This run uses the ASAP7 PDK with modified .lib files. The gates' delay, capacitance and power values were changed, so the results differ from those of the original ASAP7. The other PDK files (.lef, .gds, wire RC) are unchanged.

## config.mk

```make
export PLATFORM = asap7
export DESIGN_NAME = shift_rows
export DESIGN_NICKNAME = d
export VERILOG_FILES = /design/src/rtl/shift_rows.sv
export SDC_FILE = /design/constraint.sdc
export NUM_CORES = 1
export LEC_CHECK = 0
export BUFFER_PORTS_ARGS = -buffer_cell BUFx2_ASAP7_75t_R
export CAP_MARGIN = 5
export CORE_MARGIN = 1.5
export CORE_UTILIZATION = 40
export CORNER = TC
export CTS_BUF_LIST = BUFx2_ASAP7_75t_R BUFx4_ASAP7_75t_R BUFx8_ASAP7_75t_R
export CTS_CLUSTER_DIAMETER = 10
export DETAILED_ROUTE_END_ITERATION = 8
export PLACE_DENSITY = 0.71
export SLEW_MARGIN = 10
export SYNTH_ARGS = -nofsm -noshare
export SYNTH_HDL_FRONTEND = slang
export SYNTH_SLANG_ARGS = --single-unit
export TC_NLDM_LIB_FILES = /design/modified/asap7sc7p5t_AO_RVT_TT_nldm_211120.lib /design/modified/asap7sc7p5t_INVBUF_RVT_TT_nldm_220122.lib /design/modified/asap7sc7p5t_OA_RVT_TT_nldm_211120.lib /design/modified/asap7sc7p5t_SIMPLE_RVT_TT_nldm_211120.lib /design/modified/asap7sc7p5t_SEQ_RVT_TT_nldm_220123.lib
```

## constraint.sdc

```tcl
# times in ps, capacitances in fF
create_clock -name clk -period 90 [get_ports clk]
set_input_delay 9 -clock clk [delete_from_list [all_inputs] [get_ports clk]]
set_output_delay 9 -clock clk [all_outputs]
set_load 0.5 [all_outputs]
```

## src/rtl/shift_rows.sv

```systemverilog
// shift_rows: AES-128 ShiftRows stage, registered with one cycle of latency.
//
// Sits between SubBytes and MixColumns. Row r of the 4x4 byte state is rotated
// left by r positions. A new state is accepted on every clock edge; there is
// no stall.
//
// Byte i of a 128-bit state lives at [127-8*i -: 8] (byte 0 is the MSB).
// Bytes are column-major: i = row + 4*col.
//
// Optional feature macro: SHIFT_ROWS_INV_EN
//   When defined, an extra input 'inv' selects InvShiftRows (row r rotated
//   right by r). Latency and reset behaviour are the same as the forward path.
//
// Ports:
//   clk            in   1    clock, rising edge
//   rst            in   1    synchronous, active-high reset
//   inv            in   1    (SHIFT_ROWS_INV_EN only) 1 = inverse map
//   state          in   128  input AES state
//   shifted_state  out  128  registered ShiftRows result
//   out_valid      out  1    shifted_state holds a result from a post-reset input
module shift_rows #(
    parameter logic [127:0] RESET_VALUE = 128'h0
) (
    input  logic         clk,
    input  logic         rst,
`ifdef SHIFT_ROWS_INV_EN
    input  logic         inv,
`endif
    input  logic [127:0] state,
    output logic [127:0] shifted_state,
    output logic         out_valid
);

    logic [127:0] shifted_state_d, shifted_state_q;
    logic         out_valid_d, out_valid_q;
    logic [127:0] fwd_map;
`ifdef SHIFT_ROWS_INV_EN
    logic [127:0] inv_map;
`endif

    // Pure wiring: each output byte is copied from its permuted source byte.
    always_comb begin
        fwd_map = '0;
        for (int r = 0; r < 4; r++) begin
            for (int c = 0; c < 4; c++) begin
                fwd_map[127 - 8 * (r + 4 * c) -: 8] =
                    state[127 - 8 * (r + 4 * ((c + r) % 4)) -: 8];
            end
        end
    end

`ifdef SHIFT_ROWS_INV_EN
    always_comb begin
        inv_map = '0;
        for (int r = 0; r < 4; r++) begin
            for (int c = 0; c < 4; c++) begin
                // +4 keeps the modulo operand non-negative.
                inv_map[127 - 8 * (r + 4 * c) -: 8] =
                    state[127 - 8 * (r + 4 * ((c - r + 4) % 4)) -: 8];
            end
        end
    end
`endif

    always_comb begin
`ifdef SHIFT_ROWS_INV_EN
        shifted_state_d = inv ? inv_map : fwd_map;
`else
        shifted_state_d = fwd_map;
`endif
        out_valid_d = 1'b1;
    end

    always_ff @(posedge clk) begin
        if (rst) begin
            shifted_state_q <= RESET_VALUE;
            out_valid_q     <= 1'b0;
        end else begin
            shifted_state_q <= shifted_state_d;
            out_valid_q     <= out_valid_d;
        end
    end

    assign shifted_state = shifted_state_q;
    assign out_valid     = out_valid_q;

endmodule

```

## asap7_excerpts/config.mk

```make
# From asap7/config.mk (excerpt)
# A value set with ?= is a default, which the design's own settings replace.
export DONT_USE_CELLS          = *x1p*_ASAP7* *xp*_ASAP7*
export DONT_USE_CELLS          += SDF* ICG*
export IO_PLACER_H             ?= M4
export IO_PLACER_V             ?= M5
export PLACE_DENSITY ?= 0.60
export MIN_ROUTING_LAYER       ?= M2
export MIN_CLK_ROUTING_LAYER   ?= M4
export MAX_ROUTING_LAYER       ?= M7
```

## asap7_excerpts/tech.lef

```lef
# From asap7/lef/asap7_tech_1x_201209.lef (excerpt)
LAYER M2
  TYPE ROUTING ;
  DIRECTION HORIZONTAL ;
  WIDTH 0.018 ;
  PITCH 0.045 0.036 ;
END M2
LAYER M3
  TYPE ROUTING ;
  DIRECTION VERTICAL ;
  PITCH 0.036 ;
  WIDTH 0.018 ;
END M3
LAYER M4
  TYPE ROUTING ;
  DIRECTION HORIZONTAL ;
  PITCH 0.048 ;
  WIDTH 0.024 ;
END M4
LAYER M5
  TYPE ROUTING ;
  DIRECTION VERTICAL ;
  PITCH 0.048 ;
  WIDTH 0.024 ;
END M5
LAYER M6
  TYPE ROUTING ;
  DIRECTION HORIZONTAL ;
  PITCH 0.064 ;
  WIDTH 0.032 ;
END M6
LAYER M7
  TYPE ROUTING ;
  DIRECTION VERTICAL ;
  PITCH 0.064 ;
  WIDTH 0.032 ;
  TYPE ROUTING ;
  DIRECTION VERTICAL ;
END M7
# From asap7/lef/asap7sc7p5t_28_R_1x_220121a.lef (excerpt)
SITE asap7sc7p5t
  CLASS CORE ;
  SIZE 0.054 BY 0.270 ;
END asap7sc7p5t
```

## asap7_excerpts/setRC.tcl

```tcl
# From asap7/setRC.tcl (excerpt)
# kohm/um and fF/um, for estimates until the routed wires are extracted.
set_layer_rc -layer M2 -resistance 4.62311E-02 -capacitance 1.84542E-01
set_layer_rc -layer M3 -resistance 3.63251E-02 -capacitance 1.53955E-01
set_layer_rc -layer M4 -resistance 2.03083E-02 -capacitance 1.89434E-01
set_layer_rc -layer M5 -resistance 1.93005E-02 -capacitance 1.71593E-01
set_layer_rc -layer M6 -resistance 1.18619E-02 -capacitance 1.76146E-01
set_layer_rc -layer M7 -resistance 1.25311E-02 -capacitance 1.47030E-01
set_wire_rc -signal -resistance 3.23151E-02 -capacitance 1.73323E-01
set_wire_rc -clock -resistance 5.13971E-02 -capacitance 1.44549E-01
```

## asap7_excerpts/modified/cells.lib

```liberty
/* modified .lib (not the original values) */
/* Excerpt of the modified library that the flow read. It holds, for a selection of cell families,
   the type with the most instances after synthesis of the first run. Some cells of the worst setup
   path after layout of the first run are included. Delay tables are given for some arcs of that
   path, cut to the rows and columns near its slews and loads. Further tables are examples, with
   their first few index points only. All files have the units and conditions of the first.
   Everything else is left out. */
/* /design/modified/asap7sc7p5t_INVBUF_RVT_TT_nldm_220122.lib (modified) */
library (asap7sc7p5t_INVBUF_RVT_TT_nldm_211120) {
  delay_model : table_lookup;
  capacitive_load_unit (1,ff);
  leakage_power_unit : "1pW";
  time_unit : "1ps";
  voltage_unit : "1V";
  nom_voltage : 0.7;
  lu_table_template (delay_template_7x7_x1) {
    variable_1 : input_net_transition;
    variable_2 : total_output_net_capacitance;
  }
  power_lut_template (power_template_7x7_x1) {
    variable_1 : input_transition_time;
    variable_2 : total_output_net_capacitance;
  }
  cell (BUFx3_ASAP7_75t_R) {
    area : 0.08748;
    pin (Y) {
      direction : output;
      function : "A";
      timing () {
        related_pin : "A";
        timing_sense : positive_unate;
        timing_type : combinational;
        cell_rise (delay_template_7x7_x1) {
          index_1 ("5, 10, 20, 40");
          index_2 ("1.44, 2.88");
          values ( \
            "14.4157, 16.6784", \
            "16.0815, 18.3329", \
            "19.1753, 21.4044", \
            "24.0895, 26.3849" \
          );
        }
      }
    }
    pin (A) {
      direction : input;
      capacitance : 0.73662;
      rise_capacitance : 0.73662;
      fall_capacitance : 0.736592;
    }
  }
  cell (BUFx6f_ASAP7_75t_R) {
    area : 0.1458;
    leakage_power () {
      value : 351.974;
    }
    pin (Y) {
      direction : output;
      function : "A";
    }
    pin (A) {
      direction : input;
      capacitance : 1.40736;
      rise_capacitance : 1.40598;
      fall_capacitance : 1.40736;
    }
  }
  cell (INVx1_ASAP7_75t_R) {
    area : 0.04374;
    leakage_power () {
      value : 55.7631;
    }
    pin (Y) {
      direction : output;
      function : "!A";
      timing () {
        related_pin : "A";
        timing_sense : negative_unate;
        timing_type : combinational;
        cell_rise (delay_template_7x7_x1) {
          index_1 ("10, 20");
          index_2 ("0.72, 1.44");
          values ( \
            "7.56844, 10.1058", \
            "10.0861, 13.2837" \
          );
        }
      }
      internal_power () {
        related_pin : "A";
        rise_power (power_template_7x7_x1) {
          index_1 ("5, 10");
          index_2 ("0.72, 1.44");
          values ( \
            "0.116713, 0.119767", \
            "0.111588, 0.114468" \
          );
        }
      }
    }
    pin (A) {
      direction : input;
      capacitance : 0.768711;
      rise_capacitance : 0.768711;
      fall_capacitance : 0.768362;
    }
  }
}
/* /design/modified/asap7sc7p5t_SIMPLE_RVT_TT_nldm_211120.lib (modified) */
library (asap7sc7p5t_SIMPLE_RVT_TT_nldm_211120) {
  lu_table_template (delay_template_7x7_x1) {
    variable_1 : input_net_transition;
    variable_2 : total_output_net_capacitance;
  }
  power_lut_template (power_template_7x7_x1) {
    variable_1 : input_transition_time;
    variable_2 : total_output_net_capacitance;
  }
  cell (AND2x2_ASAP7_75t_R) {
    area : 0.08748;
    leakage_power () {
      value : 239.658;
    }
    pin (Y) {
      direction : output;
      function : "(A * B)";
      timing () {
        related_pin : "A";
        timing_sense : positive_unate;
        timing_type : combinational;
        cell_rise (delay_template_7x7_x1) {
          index_1 ("5, 10");
          index_2 ("1.44, 2.88, 5.76");
          values ( \
            "16.4821, 19.5214, 24.8019", \
            "17.5095, 20.5397, 25.8405" \
          );
        }
      }
      internal_power () {
        related_pin : "B";
        rise_power (power_template_7x7_x1) {
          index_1 ("5, 10");
          index_2 ("1.44, 2.88, 5.76");
          values ( \
            "0.129572, 0.135438, 0.141444", \
            "0.127069, 0.132871, 0.139015" \
          );
        }
      }
    }
    pin (A) {
      direction : input;
      capacitance : 0.512326;
      rise_capacitance : 0.512326;
      fall_capacitance : 0.498309;
    }
    pin (B) {
      direction : input;
      capacitance : 0.557901;
      rise_capacitance : 0.557586;
      fall_capacitance : 0.557901;
    }
  }
}
/* /design/modified/asap7sc7p5t_SEQ_RVT_TT_nldm_220123.lib (modified) */
library (asap7sc7p5t_SEQ_RVT_TT_nldm_220123) {
  lu_table_template (delay_template_7x7) {
    variable_1 : input_net_transition;
    variable_2 : total_output_net_capacitance;
  }
  power_lut_template (passive_power_template_7x1) {
    variable_1 : input_transition_time;
  }
  cell (DFFHQNx1_ASAP7_75t_R) {
    area : 0.2916;
    leakage_power () {
      value : 291.766;
    }
    pin (QN) {
      direction : output;
      function : "IQN";
      timing () {
        related_pin : "CLK";
        timing_sense : non_unate;
        timing_type : rising_edge;
        cell_fall (delay_template_7x7) {
          index_1 ("10, 20, 40");
          index_2 ("0.72, 1.44");
          values ( \
            "37.7082, 41.8932", \
            "40.3254, 44.5115", \
            "44.8354, 49.0151" \
          );
        }
      }
    }
    pin (CLK) {
      direction : input;
      capacitance : 0.555441;
      rise_capacitance : 0.555126;
      fall_capacitance : 0.555441;
      internal_power () {
        when : "(!D * !QN)";
        fall_power (passive_power_template_7x1) {
          index_1 ("5, 10");
          values ( \
            "0.545145, 0.541885" \
          );
        }
      }
    }
    pin (D) {
      direction : input;
      capacitance : 0.653822;
      rise_capacitance : 0.653822;
      fall_capacitance : 0.650176;
    }
    ff (IQN,IQNN) {
      clocked_on : "CLK";
      next_state : "!D";
    }
  }
}
```

(results with the modified .lib)
== The excerpt's cells in the synthesized netlist of the first run ==
{| class="wikitable"
|+ Cells by type
! library cell !! count !! area (µm²)
|-
| DFFHQNx1 || 129 || 37.616
|-
| INVx1 || 129 || 5.642
|-
| AND2x2 || 97 || 8.486
|-
| BUFx6f || 9 || 1.312
|-
| BUFx3 || 1 || 0.087
|-
| types not in the excerpt (3) || 36 || 5.657
|-
| total || 401 || 58.801
|}

== Slew, load and delay along the final worst setup path of the first run ==
Extracted parasitics: loads include the wires, and delays are computed at the effective capacitance, not at the whole load.

* Kind: register to output
* Clock arrival at the launching flip-flop: 75.4 ps

{| class="wikitable"
|+ Arcs
! library cell !! pins !! edges !! wire delay to the input (ps) !! slew at the input (ps) !! fanout !! load (fF) !! cell delay (ps)
|-
| DFFHQNx1 || CLK -> QN || rise -> fall || 0.0 || 15.7 || 1 || 1.18 || 41.8
|-
| INVx1 || A -> Y || fall -> rise || 0.2 || 18.1 || 1 || 1.21 || 11.6
|-
| BUFx3 || A -> Y || rise -> rise || 0.2 || 13.6 || 1 || 1.51 || 17.2
|}

* Arrival time: 146.7 ps
* Required time: 81.0 ps
* Path slack: -65.7 ps

(results with the modified .lib)
==> results of run 1 <==
final cells by class:
class | count | area [um2]
Clock buffer | 23 | 3.747
Clock inverter | 9 | 0.6707
Fill cell | 535 | 33.78
Inverter | 130 | 5.730
Multi-Input combinational cell | 128 | 13.01
Sequential cell | 129 | 37.62
Tap cell | 88 | 2.566
Timing Repair Buffer | 605 | 46.58
kinds of logic after synthesis:
kind of cell / share of synthesized area
buffers and inverters: 0.1391
DFF: 0.6397
and+or+nand+nor: 0.2212
cells in the mapped netlist (all sizes together):
cell,count
INV,130
AND2,128
DFFHQN,129
BUF,14
flip-flops by register name, summed over array words and instances, names as in the netlist:
| register | flops |
|---|---|
| out_valid | 1 |
| shifted_state | 128 |
per-stage QoR:
stage,hold WS [ps],area (um2)
detailed placement,29.44,78.69
finish,-49.97,109.9
CTS,-51.66,96.36
floorplan,13.30,58.80
global placement,29.39,78.69
global route,-54.00,109.9
path summary, 6_finish.rpt:
kind	end	start	cells after the start	slack [ps]
worst max-delay path	shifted_state[33]	shifted_state[33]$_SDFF_PP0_	2	-66
worst min-delay path	shifted_state[79]$_SDFF_PP0_	state[15]	2	-50
timing repair:
| item | 4_1_cts | 5_1_grt |
|---|---|---|
| hold endpoints to repair | 129 | 129 |
| resized for setup | 129 | 0 |
| setup endpoints to repair | 129 | 129 |
| setup buffers | 0 | 0 |
| hold buffers | 156 | 186 |
where the power goes:
part	internal (mW)	switching (mW)
clock	0.570	0.742
combinational	0.334	0.232
sequential	1.67	0.0334
total	2.57	1.01
per-layer routing:
layer | track usage | vias up
M2 | 0.1244 | 2617
M1 | - | 2290
M7 | 0 | -
M6 | 0 | 0
M3 | 0.1757 | 405
M5 | 0.04810 | 2
M4 | 0.08108 | 159
critical path, delay by kind of cell (launching register included):
kind | cells | cell delay [ps]
buffers and inverters | 2 | 29
DFF | 1 | 42
==> impl_results.html, run 1 <==
<table>
<tr><th>Metric</th><th>Value</th></tr>
<tr><th colspan="2">Synthesis</th></tr>
<tr><td>Area contributors post-synth</td><td>DFFHQNx1_ASAP7_75t_R, AND2x2_ASAP7_75t_R, INVx1_ASAP7_75t_R</td></tr>
<tr><td>Portion of synthesized cell area occupied by the leading cell type</td><td>0.6397</td></tr>
<tr><td>Syn nets</td><td>531</td></tr>
<tr><td>Area of the mapped netlist</td><td>58.80 um2</td></tr>
<tr><td>Leading area contributor after synthesis</td><td>DFFHQNx1_ASAP7_75t_R</td></tr>
<tr><td>Post-synthesis instance total</td><td>401</td></tr>
<tr><td>Register bit total from synthesis</td><td>129</td></tr>
<tr><td>Syn_area_per_cell</td><td>0.1466 um2</td></tr>
<tr><td>Number of distinct library cells after synthesis</td><td>8</td></tr>
<tr><td>Yosys synthesis warning count</td><td>1</td></tr>
<tr><td>Seq/Total Area, Yosys</td><td>0.6397</td></tr>
<tr><th colspan="2">Critical path</th></tr>
<tr><td>Critical Path Start Type</td><td>flop</td></tr>
<tr><td>Crit path arrival time</td><td>147 ps</td></tr>
<tr><td>Max stage delay cell, worst path</td><td>DFFHQNx1_ASAP7_75t_R</td></tr>
<tr><td>Data required time of the critical path</td><td>81 ps</td></tr>
<tr><td>Type of element capturing the critical path</td><td>output port</td></tr>
<tr><td>Maximum single-stage delay on the critical path</td><td>42 ps</td></tr>
<tr><td>WS Path Type</td><td>flop to output port</td></tr>
<tr><td>Crit path cell chain</td><td>INVx1 &gt; BUFx3</td></tr>
<tr><td>Largest fanout on the critical path</td><td>1</td></tr>
<tr><th colspan="2">Placement</th></tr>
<tr><td>Post-placement cell count</td><td>738</td></tr>
<tr><td>I/O Buffers</td><td>258</td></tr>
<tr><td>Global placement routability congestion</td><td>0.5586</td></tr>
<tr><td>Placement Setup Slack</td><td>-23.16 ps</td></tr>
<tr><td>Placed wire-length estimate after detailed placement</td><td>1149 um</td></tr>
<tr><th colspan="2">STA</th></tr>
<tr><td>Post-layout worst setup margin</td><td>-65.69 ps</td></tr>
<tr><td>Setup repair after global routing missed its margin</td><td>yes</td></tr>
<tr><td>Total setup violations reported at the end of the flow</td><td>129</td></tr>
<tr><td>Measured slew at the worst slew-check pin</td><td>48.82 ps</td></tr>
<tr><td>Relative max-transition margin</td><td>0.8474</td></tr>
<tr><td>Portion of the clock cycle consumed by the worst path in the final layout</td><td>1.730</td></tr>
<tr><td>Timing-limited maximum frequency</td><td>6423 MHz</td></tr>
<tr><td>Worst hold slack after final layout</td><td>-49.97 ps</td></tr>
<tr><td>Final max-slew violation count</td><td>0</td></tr>
<tr><td>Time the final worst path needs with I/O delays and setup</td><td>155.7 ps</td></tr>
<tr><td>Setup TNS</td><td>-7859 ps</td></tr>
<tr><td>Total count of hold-check failures in the final report</td><td>49</td></tr>
<tr><th colspan="2">Clock tree</th></tr>
<tr><td>Clock slew at reported path FFs</td><td>17 ps</td></tr>
<tr><td>CTS HTree Levels</td><td>4</td></tr>
<tr><td>TritonCTS clock tree</td><td>done</td></tr>
<tr><td>Buffer depth of the longest clock path</td><td>2</td></tr>
<tr><td>Clock Root Buffer</td><td>BUFx4_ASAP7_75t_R</td></tr>
<tr><td>Clock sink count</td><td>129</td></tr>
<tr><td>TritonCTS buffer count</td><td>17</td></tr>
<tr><th colspan="2">Layout</th></tr>
<tr><td>Non-Filler Instances</td><td>1112</td></tr>
<tr><td>Diode insertion count for antenna repair</td><td>0</td></tr>
<tr><td>Area overhead of the layout relative to synthesis</td><td>86.93%</td></tr>
<tr><td>Fin nets</td><td>1141</td></tr>
<tr><td>Share of layout cells above drive strength 1</td><td>0.7480</td></tr>
<tr><td>Layout Utilization</td><td>0.7649</td></tr>
<tr><td>Most common library cell in the layout ignoring fill and taps</td><td>BUFx2_ASAP7_75t_R</td></tr>
<tr><td>Highest-count cells in the layout ignoring fill and taps</td><td>BUFx2_ASAP7_75t_R, BUFx3_ASAP7_75t_R, INVx1_ASAP7_75t_R, DFFHQNx1_ASAP7_75t_R, AND2x2_ASAP7_75t_R</td></tr>
<tr><th colspan="2">Pwr</th></tr>
<tr><td>Overall power consumption</td><td>3.579 mW</td></tr>
<tr><td>Peak VDD IR</td><td>11.63 mV</td></tr>
<tr><td>Leakage power total</td><td>114.3 nW</td></tr>
<tr><td>Pwr/cell area</td><td>32560 mW/mm2</td></tr>
<tr><th colspan="2">Detailed routing</th></tr>
<tr><td>Wire length on M3</td><td>982 um</td></tr>
<tr><td>Wire length on M2</td><td>519 um</td></tr>
<tr><td>First-pass iteration count of the detailed router</td><td>4</td></tr>
<tr><td>Wirelength, routed</td><td>1934 um</td></tr>
<tr><td>Wire length per cell</td><td>1.739 um</td></tr>
<tr><td>Vias</td><td>5473</td></tr>
<tr><td>DR DRC count</td><td>0</td></tr>
<tr><td>Starting DRT DRC Count</td><td>73</td></tr>
<tr><td>Via density</td><td>4.922</td></tr>
<tr><td>Total length of routed M4 wires</td><td>270 um</td></tr>
<tr><td>Routed Antenna Nets</td><td>0</td></tr>
<tr><th colspan="2">Run</th></tr>
<tr><td>MaxCap Viol Count</td><td>0</td></tr>
<tr><th colspan="2">GRT</th></tr>
<tr><td>Pin count of the biggest net entering global routing</td><td>39</td></tr>
<tr><td>GR Overflow Total</td><td>0</td></tr>
<tr><td>Global-route wire length before repair</td><td>2423 um</td></tr>
<tr><td>Vias in the first global route</td><td>4964</td></tr>
<tr><td>Overall global routing resource usage</td><td>0.08697</td></tr>
<tr><th colspan="2">Die</th></tr>
<tr><td>Boundary Pins</td><td>259</td></tr>
<tr><td>Initial standard-cell utilization of the core</td><td>0.4092</td></tr>
<tr><td>Die H</td><td>15.12 um</td></tr>
<tr><td>Die Wd</td><td>15.12 um</td></tr>
<tr><td>Core area</td><td>143.7 um2</td></tr>
<tr><td>Die area</td><td>228.7 um2</td></tr>
<tr><td>Number of standard-cell rows in the floorplan</td><td>44</td></tr>
<tr><th colspan="2">Worst hold path</th></tr>
<tr><td>Hold crit path type</td><td>input port to flop</td></tr>
<tr><th colspan="2">Outcome</th></tr>
<tr><td>Failing checks</td><td>hold timing, setup timing</td></tr>
<tr><td>Status</td><td>finished, violations left</td></tr>
</table>
Note: power is estimated with default switching activity, not from simulation.
==> inputs of run 2 (changes only) <==
==> constraint.sdc (replaced) <==
# times in ps, capacitances in fF
create_clock -name clk -period 200 [get_ports clk]
set_input_delay 20 -clock clk [delete_from_list [all_inputs] [get_ports clk]]
set_output_delay 20 -clock clk [all_outputs]
set_load 0.5 [all_outputs]
(results with the modified .lib)
==> impl_results.html, run 2 (same netlist as run 1, synthesis figures left out) <==
<table>
<tr><th>Metric</th><th>Value</th></tr>
<tr><th colspan="2">Detailed routing</th></tr>
<tr><td>Via density</td><td>4.942 (+0.42%)</td></tr>
<tr><td>Wire length per cell</td><td>1.718 um (-1.2%)</td></tr>
<tr><td>Routed Antenna Nets</td><td>0 (unchanged)</td></tr>
<tr><td>First-pass iteration count of the detailed router</td><td>3 (-1)</td></tr>
<tr><td>DR DRC count</td><td>0 (unchanged)</td></tr>
<tr><td>Vias</td><td>5486 (+0.24%)</td></tr>
<tr><td>Starting DRT DRC Count</td><td>65 (-11%)</td></tr>
<tr><td>Wirelength, routed</td><td>1907 um (-1.4%)</td></tr>
<tr><th colspan="2">GRT</th></tr>
<tr><td>GR Overflow Total</td><td>0 (unchanged)</td></tr>
<tr><td>Pin count of the biggest net entering global routing</td><td>59 (+51%)</td></tr>
<tr><td>Global-route wire length before repair</td><td>2352 um (-2.9%)</td></tr>
<tr><td>Overall global routing resource usage</td><td>0.08348 (-0.003483)</td></tr>
<tr><td>Vias in the first global route</td><td>4873 (-1.8%)</td></tr>
<tr><th colspan="2">Clock tree</th></tr>
<tr><td>Buffer depth of the longest clock path</td><td>2 (unchanged)</td></tr>
<tr><td>TritonCTS buffer count</td><td>17 (unchanged)</td></tr>
<tr><td>Number of instances resized during post-cts repair</td><td>0 (-100%)</td></tr>
<tr><td>CTS HTree Levels</td><td>4 (unchanged)</td></tr>
<tr><td>Clock Root Buffer</td><td>BUFx4_ASAP7_75t_R</td></tr>
<tr><td>Clock sink count</td><td>129 (unchanged)</td></tr>
<tr><td>Clock slew at reported path FFs</td><td>16 ps (about the same)</td></tr>
<tr><td>TritonCTS clock tree</td><td>done</td></tr>
<tr><th colspan="2">Critical path</th></tr>
<tr><td>Type of element capturing the critical path</td><td>output port</td></tr>
<tr><td>Maximum single-stage delay on the critical path</td><td>45 ps (+3 ps)</td></tr>
<tr><td>Crit path cell chain</td><td>INVx1 &gt; BUFx2</td></tr>
<tr><td>Top cell family by delay on the critical path</td><td>flip-flops</td></tr>
<tr><td>Stages on worst setup path</td><td>2 (unchanged)</td></tr>
<tr><td>Largest fanout on the critical path</td><td>1 (unchanged)</td></tr>
<tr><td>Worst setup path start</td><td>shifted_state[116]$_SDFF_PP0_</td></tr>
<tr><td>Timing endpoint of the critical path</td><td>shifted_state[116]</td></tr>
<tr><td>Crit path arrival time</td><td>147 ps (about the same)</td></tr>
<tr><td>WS Path Type</td><td>flop to output port</td></tr>
<tr><td>Critical Path Start Type</td><td>flop</td></tr>
<tr><td>Crit path buf inv count</td><td>2 (unchanged)</td></tr>
<tr><td>Data required time of the critical path</td><td>180 ps (+99 ps)</td></tr>
<tr><td>Max stage delay cell, worst path</td><td>DFFHQNx1_ASAP7_75t_R</td></tr>
<tr><th colspan="2">Worst hold path</th></tr>
<tr><td>Source of the worst hold timing path</td><td>state[11]</td></tr>
<tr><td>Hold crit path type</td><td>input port to flop</td></tr>
<tr><th colspan="2">Placement</th></tr>
<tr><td>Placement Setup Slack</td><td>55.45 ps (+78.61 ps)</td></tr>
<tr><td>Global placement routability congestion</td><td>0.5510 (-1.4%)</td></tr>
<tr><td>I/O Buffers</td><td>258 (unchanged)</td></tr>
<tr><td>Placed wire-length estimate after detailed placement</td><td>1136 um (-1.1%)</td></tr>
<tr><th colspan="2">Run</th></tr>
<tr><td>MaxCap Viol Count</td><td>0 (unchanged)</td></tr>
<tr><th colspan="2">Layout</th></tr>
<tr><td>Area overhead of the layout relative to synthesis</td><td>82.32%</td></tr>
<tr><td>Max reg flops</td><td>128 (unchanged)</td></tr>
<tr><td>Highest-count cells in the layout ignoring fill and taps</td><td>BUFx2_ASAP7_75t_R, INVx1_ASAP7_75t_R, DFFHQNx1_ASAP7_75t_R, AND2x2_ASAP7_75t_R, AND2x4_ASAP7_75t_R</td></tr>
<tr><td>Fin nets</td><td>1139 (-0.18%)</td></tr>
<tr><td>Share of layout cells above drive strength 1</td><td>0.7476 (about the same)</td></tr>
<tr><td>Fill cell instance count of the final layout</td><td>535 (unchanged)</td></tr>
<tr><td>Diode insertion count for antenna repair</td><td>0 (unchanged)</td></tr>
<tr><td>Most common library cell in the layout ignoring fill and taps</td><td>BUFx2_ASAP7_75t_R</td></tr>
<tr><th colspan="2">Pwr</th></tr>
<tr><td>Leakage power total</td><td>108.4 nW (-5.2%)</td></tr>
<tr><td>Overall power consumption</td><td>1.568 mW (-56%)</td></tr>
<tr><td>Peak VDD IR</td><td>6.876 mV (-41%)</td></tr>
<tr><td>Pwr/cell area</td><td>14630 mW/mm2 (-55%)</td></tr>
<tr><th colspan="2">STA</th></tr>
<tr><td>Post-layout worst setup margin</td><td>32.60 ps (+98.29 ps)</td></tr>
<tr><td>Measured slew at the worst slew-check pin</td><td>131.1 ps (+82.27 ps)</td></tr>
<tr><td>Total count of hold-check failures in the final report</td><td>15 (-69%)</td></tr>
<tr><td>Portion of the clock cycle consumed by the worst path in the final layout</td><td>0.8370</td></tr>
<tr><td>Setup repair after global routing missed its margin</td><td>no</td></tr>
<tr><td>Setup TNS</td><td>0 ps (+7859 ps)</td></tr>
<tr><td>Time the final worst path needs with I/O delays and setup</td><td>167.4 ps</td></tr>
<tr><td>Relative max-transition margin</td><td>0.5903 (-0.2571)</td></tr>
<tr><td>Final max-slew violation count</td><td>0 (unchanged)</td></tr>
<tr><td>Timing-limited maximum frequency</td><td>5974 MHz</td></tr>
<tr><td>Total setup violations reported at the end of the flow</td><td>0 (-100%)</td></tr>
<tr><td>Worst hold slack after final layout</td><td>-36.07 ps (+13.90 ps)</td></tr>
<tr><th colspan="2">Die</th></tr>
<tr><td>Core area</td><td>143.7 um2 (unchanged)</td></tr>
<tr><td>Die H</td><td>15.12 um (unchanged)</td></tr>
<tr><td>Die area</td><td>228.7 um2 (unchanged)</td></tr>
<tr><td>Die Wd</td><td>15.12 um (unchanged)</td></tr>
<tr><td>Number of standard-cell rows in the floorplan</td><td>44 (unchanged)</td></tr>
<tr><td>Initial standard-cell utilization of the core</td><td>0.4092 (unchanged)</td></tr>
<tr><td>Boundary Pins</td><td>259 (unchanged)</td></tr>
<tr><th colspan="2">Outcome</th></tr>
<tr><td>Failing checks</td><td>hold timing</td></tr>
<tr><td>Status</td><td>finished, violations left</td></tr>
</table>
-- run 2: cell count changes in the layout (fill, tap and decap cells not counted) --
cell                delta
BUFx2_ASAP7_75t_R    +133
BUFx24_ASAP7_75t_R     -1
BUFx3_ASAP7_75t_R    -128
BUFx6f_ASAP7_75t_R     -2
BUFx8_ASAP7_75t_R      -1
INVx2_ASAP7_75t_R      +2
INVx3_ASAP7_75t_R      -1
INVx4_ASAP7_75t_R      -4
-- run 2: final cells by class --
class / count / area, um2 / share of cell area
Timing Repair Buffer: 603 / 44.06 / 0.4110
Sequential cell: 129 / 37.62 / 0.3509
Multi-Input combinational cell: 128 / 13.01 / 0.1213
Inverter: 130 / 5.730 / 0.05345
Clock buffer: 26 / 3.864 / 0.03604
Tap cell: 88 / 2.566 / 0.02394
Clock inverter: 6 / 0.3645 / 0.003400
-- run 2: power breakdown --
group	internal, mW	switching [mW]	leakage (nW)
clock network	0.250	0.312	4.72
logic	0.138	0.102	66.3
registers	0.751	0.0150	37.3
total	1.14	0.429	108
-- run 2: worst min path at each step --
stage	depth (start not counted)	end	slack (ps)
6_report	2	shifted_state[75]$_SDFF_PP0_	-36
5_1_grt	2	shifted_state[75]$_SDFF_PP0_	-41
4_1_cts	2	shifted_state[126]$_SDFF_PP0_	-39
3_5_place_dp	2	shifted_state[20]$_SDFF_PP0_	40
3_3_place_gp	2	shifted_state[7]$_SDFF_PP0_	40
2_1_floorplan	1	shifted_state[100]$_SDFF_PP0_	24
-- run 2: metal layers --
metal,share of wire,vias up,routed length [um],track usage
M1,-,2286,-,-
M5,0.079,4,150,0.04970
M7,0,-,0,0
M6,0,0,0,0
M2,0.30,2626,564,0.1228
M4,0.13,152,255,0.07849
M3,0.49,418,937,0.1626
-- run 2: per-stage QoR --
step	cell area, um2	instances	util
6_report	107.2	1110	0.7460
5_1_grt	107.2	1110	0.7460
4_1_cts	93.65	924	0.6517
3_5_place_dp	78.05	736	0.5431
3_3_place_gp	78.05	736	0.5431
2_1_floorplan	58.80	401	-
-- run 2: timing repair --
item                      CTS  global route
hold buffers              156           186
setup buffers               0             0
hold endpoints to repair  129            77
==> inputs of run 3 (changes only) <==
--- a/config.mk
+++ b/config.mk
@@ -13,7 +13,7 @@
 export CTS_BUF_LIST = BUFx2_ASAP7_75t_R BUFx4_ASAP7_75t_R BUFx8_ASAP7_75t_R
 export CTS_CLUSTER_DIAMETER = 10
 export DETAILED_ROUTE_END_ITERATION = 8
-export PLACE_DENSITY = 0.71
+export PLACE_DENSITY = 0.74
 export SLEW_MARGIN = 10
 export SYNTH_ARGS = -nofsm -noshare
 export SYNTH_HDL_FRONTEND = slang
==> constraint.sdc (replaced) <==
# times in ps, capacitances in fF
create_clock -name clk -period 146 [get_ports clk]
set_input_delay 14.6 -clock clk [delete_from_list [all_inputs] [get_ports clk]]
set_output_delay 14.6 -clock clk [all_outputs]
set_load 0.5 [all_outputs]
(results with the modified .lib)
==> impl_results.html, run 3 (same netlist as run 1, synthesis figures left out) <==
<table>
<tr><th>Metric</th><th>Value</th></tr>
<tr><th colspan="2">Detailed routing</th></tr>
<tr><td>Routed Antenna Nets</td><td>0 (unchanged)</td></tr>
<tr><td>Starting DRT DRC Count</td><td>69 (+6.2%)</td></tr>
<tr><td>Wirelength, routed</td><td>1887 um (-1.0%)</td></tr>
<tr><td>Wire length per cell</td><td>1.697 um (-1.2%)</td></tr>
<tr><td>First-pass iteration count of the detailed router</td><td>2 (-1)</td></tr>
<tr><td>Via density</td><td>4.882 (-1.2%)</td></tr>
<tr><td>Vias</td><td>5429 (-1.0%)</td></tr>
<tr><td>DR DRC count</td><td>0 (unchanged)</td></tr>
<tr><th colspan="2">Placement</th></tr>
<tr><td>Dpl cell area</td><td>78.34 um2 (+0.37%)</td></tr>
<tr><td>Placed wire-length estimate after detailed placement</td><td>1144 um (+0.72%)</td></tr>
<tr><td>Post-placement cell count</td><td>738 (+0.27%)</td></tr>
<tr><td>I/O Buffers</td><td>258 (unchanged)</td></tr>
<tr><td>Placement Setup Slack</td><td>19.91 ps (-35.54 ps)</td></tr>
<tr><td>Global placement routability congestion</td><td>0.5543 (+0.60%)</td></tr>
<tr><th colspan="2">STA</th></tr>
<tr><td>Final max-slew violation count</td><td>0 (unchanged)</td></tr>
<tr><td>Relative max-transition margin</td><td>0.7890 (+0.1987)</td></tr>
<tr><td>Post-layout worst setup margin</td><td>-16.66 ps (-49.26 ps)</td></tr>
<tr><td>Timing-limited maximum frequency</td><td>6148 MHz</td></tr>
<tr><td>Worst hold slack after final layout</td><td>-42.90 ps (-6.832 ps)</td></tr>
<tr><td>Setup TNS</td><td>-1338 ps (-1338 ps)</td></tr>
<tr><td>Measured slew at the worst slew-check pin</td><td>67.53 ps (-63.57 ps)</td></tr>
<tr><td>Total setup violations reported at the end of the flow</td><td>129 (+129)</td></tr>
<tr><td>Portion of the clock cycle consumed by the worst path in the final layout</td><td>1.114</td></tr>
<tr><td>Setup repair after global routing missed its margin</td><td>yes</td></tr>
<tr><td>Time the final worst path needs with I/O delays and setup</td><td>162.7 ps</td></tr>
<tr><td>Total count of hold-check failures in the final report</td><td>20 (+5)</td></tr>
<tr><th colspan="2">Clock tree</th></tr>
<tr><td>TritonCTS buffer count</td><td>17 (unchanged)</td></tr>
<tr><td>Buffer depth of the longest clock path</td><td>2 (unchanged)</td></tr>
<tr><td>Clock slew at reported path FFs</td><td>18 ps (+2 ps)</td></tr>
<tr><td>Clock sink count</td><td>129 (unchanged)</td></tr>
<tr><td>Clock Root Buffer</td><td>BUFx4_ASAP7_75t_R</td></tr>
<tr><td>CTS HTree Levels</td><td>4 (unchanged)</td></tr>
<tr><td>TritonCTS clock tree</td><td>done</td></tr>
<tr><th colspan="2">Critical path</th></tr>
<tr><td>Maximum single-stage delay on the critical path</td><td>42 ps (-3 ps)</td></tr>
<tr><td>Data required time of the critical path</td><td>131 ps (-49 ps)</td></tr>
<tr><td>Max stage delay cell, worst path</td><td>DFFHQNx1_ASAP7_75t_R</td></tr>
<tr><td>Largest fanout on the critical path</td><td>1 (unchanged)</td></tr>
<tr><td>Crit path arrival time</td><td>148 ps (about the same)</td></tr>
<tr><td>Crit path cell chain</td><td>INVx1 &gt; BUFx3</td></tr>
<tr><td>WS Path Type</td><td>flop to output port</td></tr>
<tr><td>Critical Path Start Type</td><td>flop</td></tr>
<tr><td>Type of element capturing the critical path</td><td>output port</td></tr>
<tr><th colspan="2">Layout</th></tr>
<tr><td>Most common library cell in the layout ignoring fill and taps</td><td>BUFx2_ASAP7_75t_R</td></tr>
<tr><td>Fin nets</td><td>1141 (+0.18%)</td></tr>
<tr><td>Non-Filler Instances</td><td>1112 (+0.18%)</td></tr>
<tr><td>Area overhead of the layout relative to synthesis</td><td>86.34%</td></tr>
<tr><td>Highest-count cells in the layout ignoring fill and taps</td><td>BUFx2_ASAP7_75t_R, BUFx3_ASAP7_75t_R, INVx1_ASAP7_75t_R, DFFHQNx1_ASAP7_75t_R, AND2x2_ASAP7_75t_R</td></tr>
<tr><td>Diode insertion count for antenna repair</td><td>0 (unchanged)</td></tr>
<tr><td>Storage cell area</td><td>37.62 um2 (unchanged)</td></tr>
<tr><td>Share of layout cells above drive strength 1</td><td>0.7480 (about the same)</td></tr>
<tr><td>Finished Cell Area</td><td>109.6 um2 (+2.2%)</td></tr>
<tr><td>Max reg flops</td><td>128 (unchanged)</td></tr>
<tr><td>Fill cell instance count of the final layout</td><td>552 (+3.2%)</td></tr>
<tr><td>Footprint of the multi-input gates</td><td>13.01 um2 (unchanged)</td></tr>
<tr><th colspan="2">Worst hold path</th></tr>
<tr><td>Hold crit path type</td><td>input port to flop</td></tr>
<tr><td>Cells on Worst Hold Path</td><td>2 (unchanged)</td></tr>
<tr><th colspan="2">GRT</th></tr>
<tr><td>Pin count of the biggest net entering global routing</td><td>35 (-41%)</td></tr>
<tr><td>Overall global routing resource usage</td><td>0.08411 (+0.0006229)</td></tr>
<tr><td>GR Overflow Total</td><td>0 (unchanged)</td></tr>
<tr><td>Global-route wire length before repair</td><td>2353 um (about the same)</td></tr>
<tr><td>Vias in the first global route</td><td>4938 (+1.3%)</td></tr>
<tr><th colspan="2">Pwr</th></tr>
<tr><td>Pwr/cell area</td><td>20100 mW/mm2 (+37%)</td></tr>
<tr><td>Overall power consumption</td><td>2.203 mW (+40%)</td></tr>
<tr><td>Leakage power total</td><td>113.8 nW (+5.0%)</td></tr>
<tr><td>Peak VDD IR</td><td>8.388 mV (+22%)</td></tr>
<tr><th colspan="2">Die</th></tr>
<tr><td>Die H</td><td>15.12 um (unchanged)</td></tr>
<tr><td>Die area</td><td>228.7 um2 (unchanged)</td></tr>
<tr><td>Boundary Pins</td><td>259 (unchanged)</td></tr>
<tr><td>Die Wd</td><td>15.12 um (unchanged)</td></tr>
<tr><td>Initial standard-cell utilization of the core</td><td>0.4092 (unchanged)</td></tr>
<tr><td>Core area</td><td>143.7 um2 (unchanged)</td></tr>
<tr><td>Number of standard-cell rows in the floorplan</td><td>44 (unchanged)</td></tr>
<tr><th colspan="2">Outcome</th></tr>
<tr><td>Status</td><td>finished, violations left</td></tr>
<tr><td>Failing checks</td><td>hold timing, setup timing</td></tr>
<tr><th colspan="2">Run</th></tr>
<tr><td>MaxCap Viol Count</td><td>0 (unchanged)</td></tr>
</table>
## run 3: cell types whose count changed in the layout (fill, tap and decap cells not counted)
cell,previous run,this run
BUFx2_ASAP7_75t_R,606,473
BUFx3_ASAP7_75t_R,2,131
INVx3_ASAP7_75t_R,1,5
INVx2_ASAP7_75t_R,5,2
BUFx6f_ASAP7_75t_R,1,3
BUFx8_ASAP7_75t_R,19,20
INVx4_ASAP7_75t_R,1,2
INVx5_ASAP7_75t_R,0,1
## run 3: per-stage QoR
stage / hold slack [ps] / util
2_1_floorplan: 18.90 / -
3_3_place_gp: 34.94 / 0.5452
3_5_place_dp: 34.99 / 0.5452
4_1_cts: -44.99 / 0.6681
5_1_grt: -47.02 / 0.7625
6_report: -42.90 / 0.7625
## run 3: worst paths after layout
path  slack (ps)                          end                          start
min          -43  shifted_state[2]$_SDFF_PP0_                      state[34]
max          -17           shifted_state[126]  shifted_state[126]$_SDFF_PP0_
## run 3: worst max-delay path: cells and delay by family (launching register included)
| kind | cells | cell delay (ps) |
|---|---|---|
| flops | 1 | 42 |
| buf+inv | 2 | 29 |
## run 3: metal layers
layer,up-vias,global-route usage,share of wire,routed length [um]
M1,2290,-,-,-
M2,2590,0.1237,0.28,520
M3,394,0.1650,0.50,945
M4,153,0.06866,0.13,254
M5,2,0.05936,0.089,167
M6,0,0,0,0
M7,-,0,0,0
## run 3: area by class of cell
type	instances	share of cell area
clock buffer	23	0.03420
clock inverter	9	0.006121
inverter	130	0.05230
multi-input combinational	128	0.1187
sequential	129	0.3433
tap	88	0.02342
timing repair buffer	605	0.4220
## run 3: where the power goes
group	leakage (nW)	switching (mW)	internal, mW
combinational	71.3	0.142	0.204
sequential	37.3	0.0197	1.03
clock	5.11	0.457	0.352
total	114	0.619	1.58
## run 3: timing repair
item / CTS / global route
endpoints found under the hold margin: 129 / 78
gates resized for setup: 129 / 0
endpoints found under the setup margin: 129 / 129
setup buffers: 0 / 0
hold buffers: 156 / 186
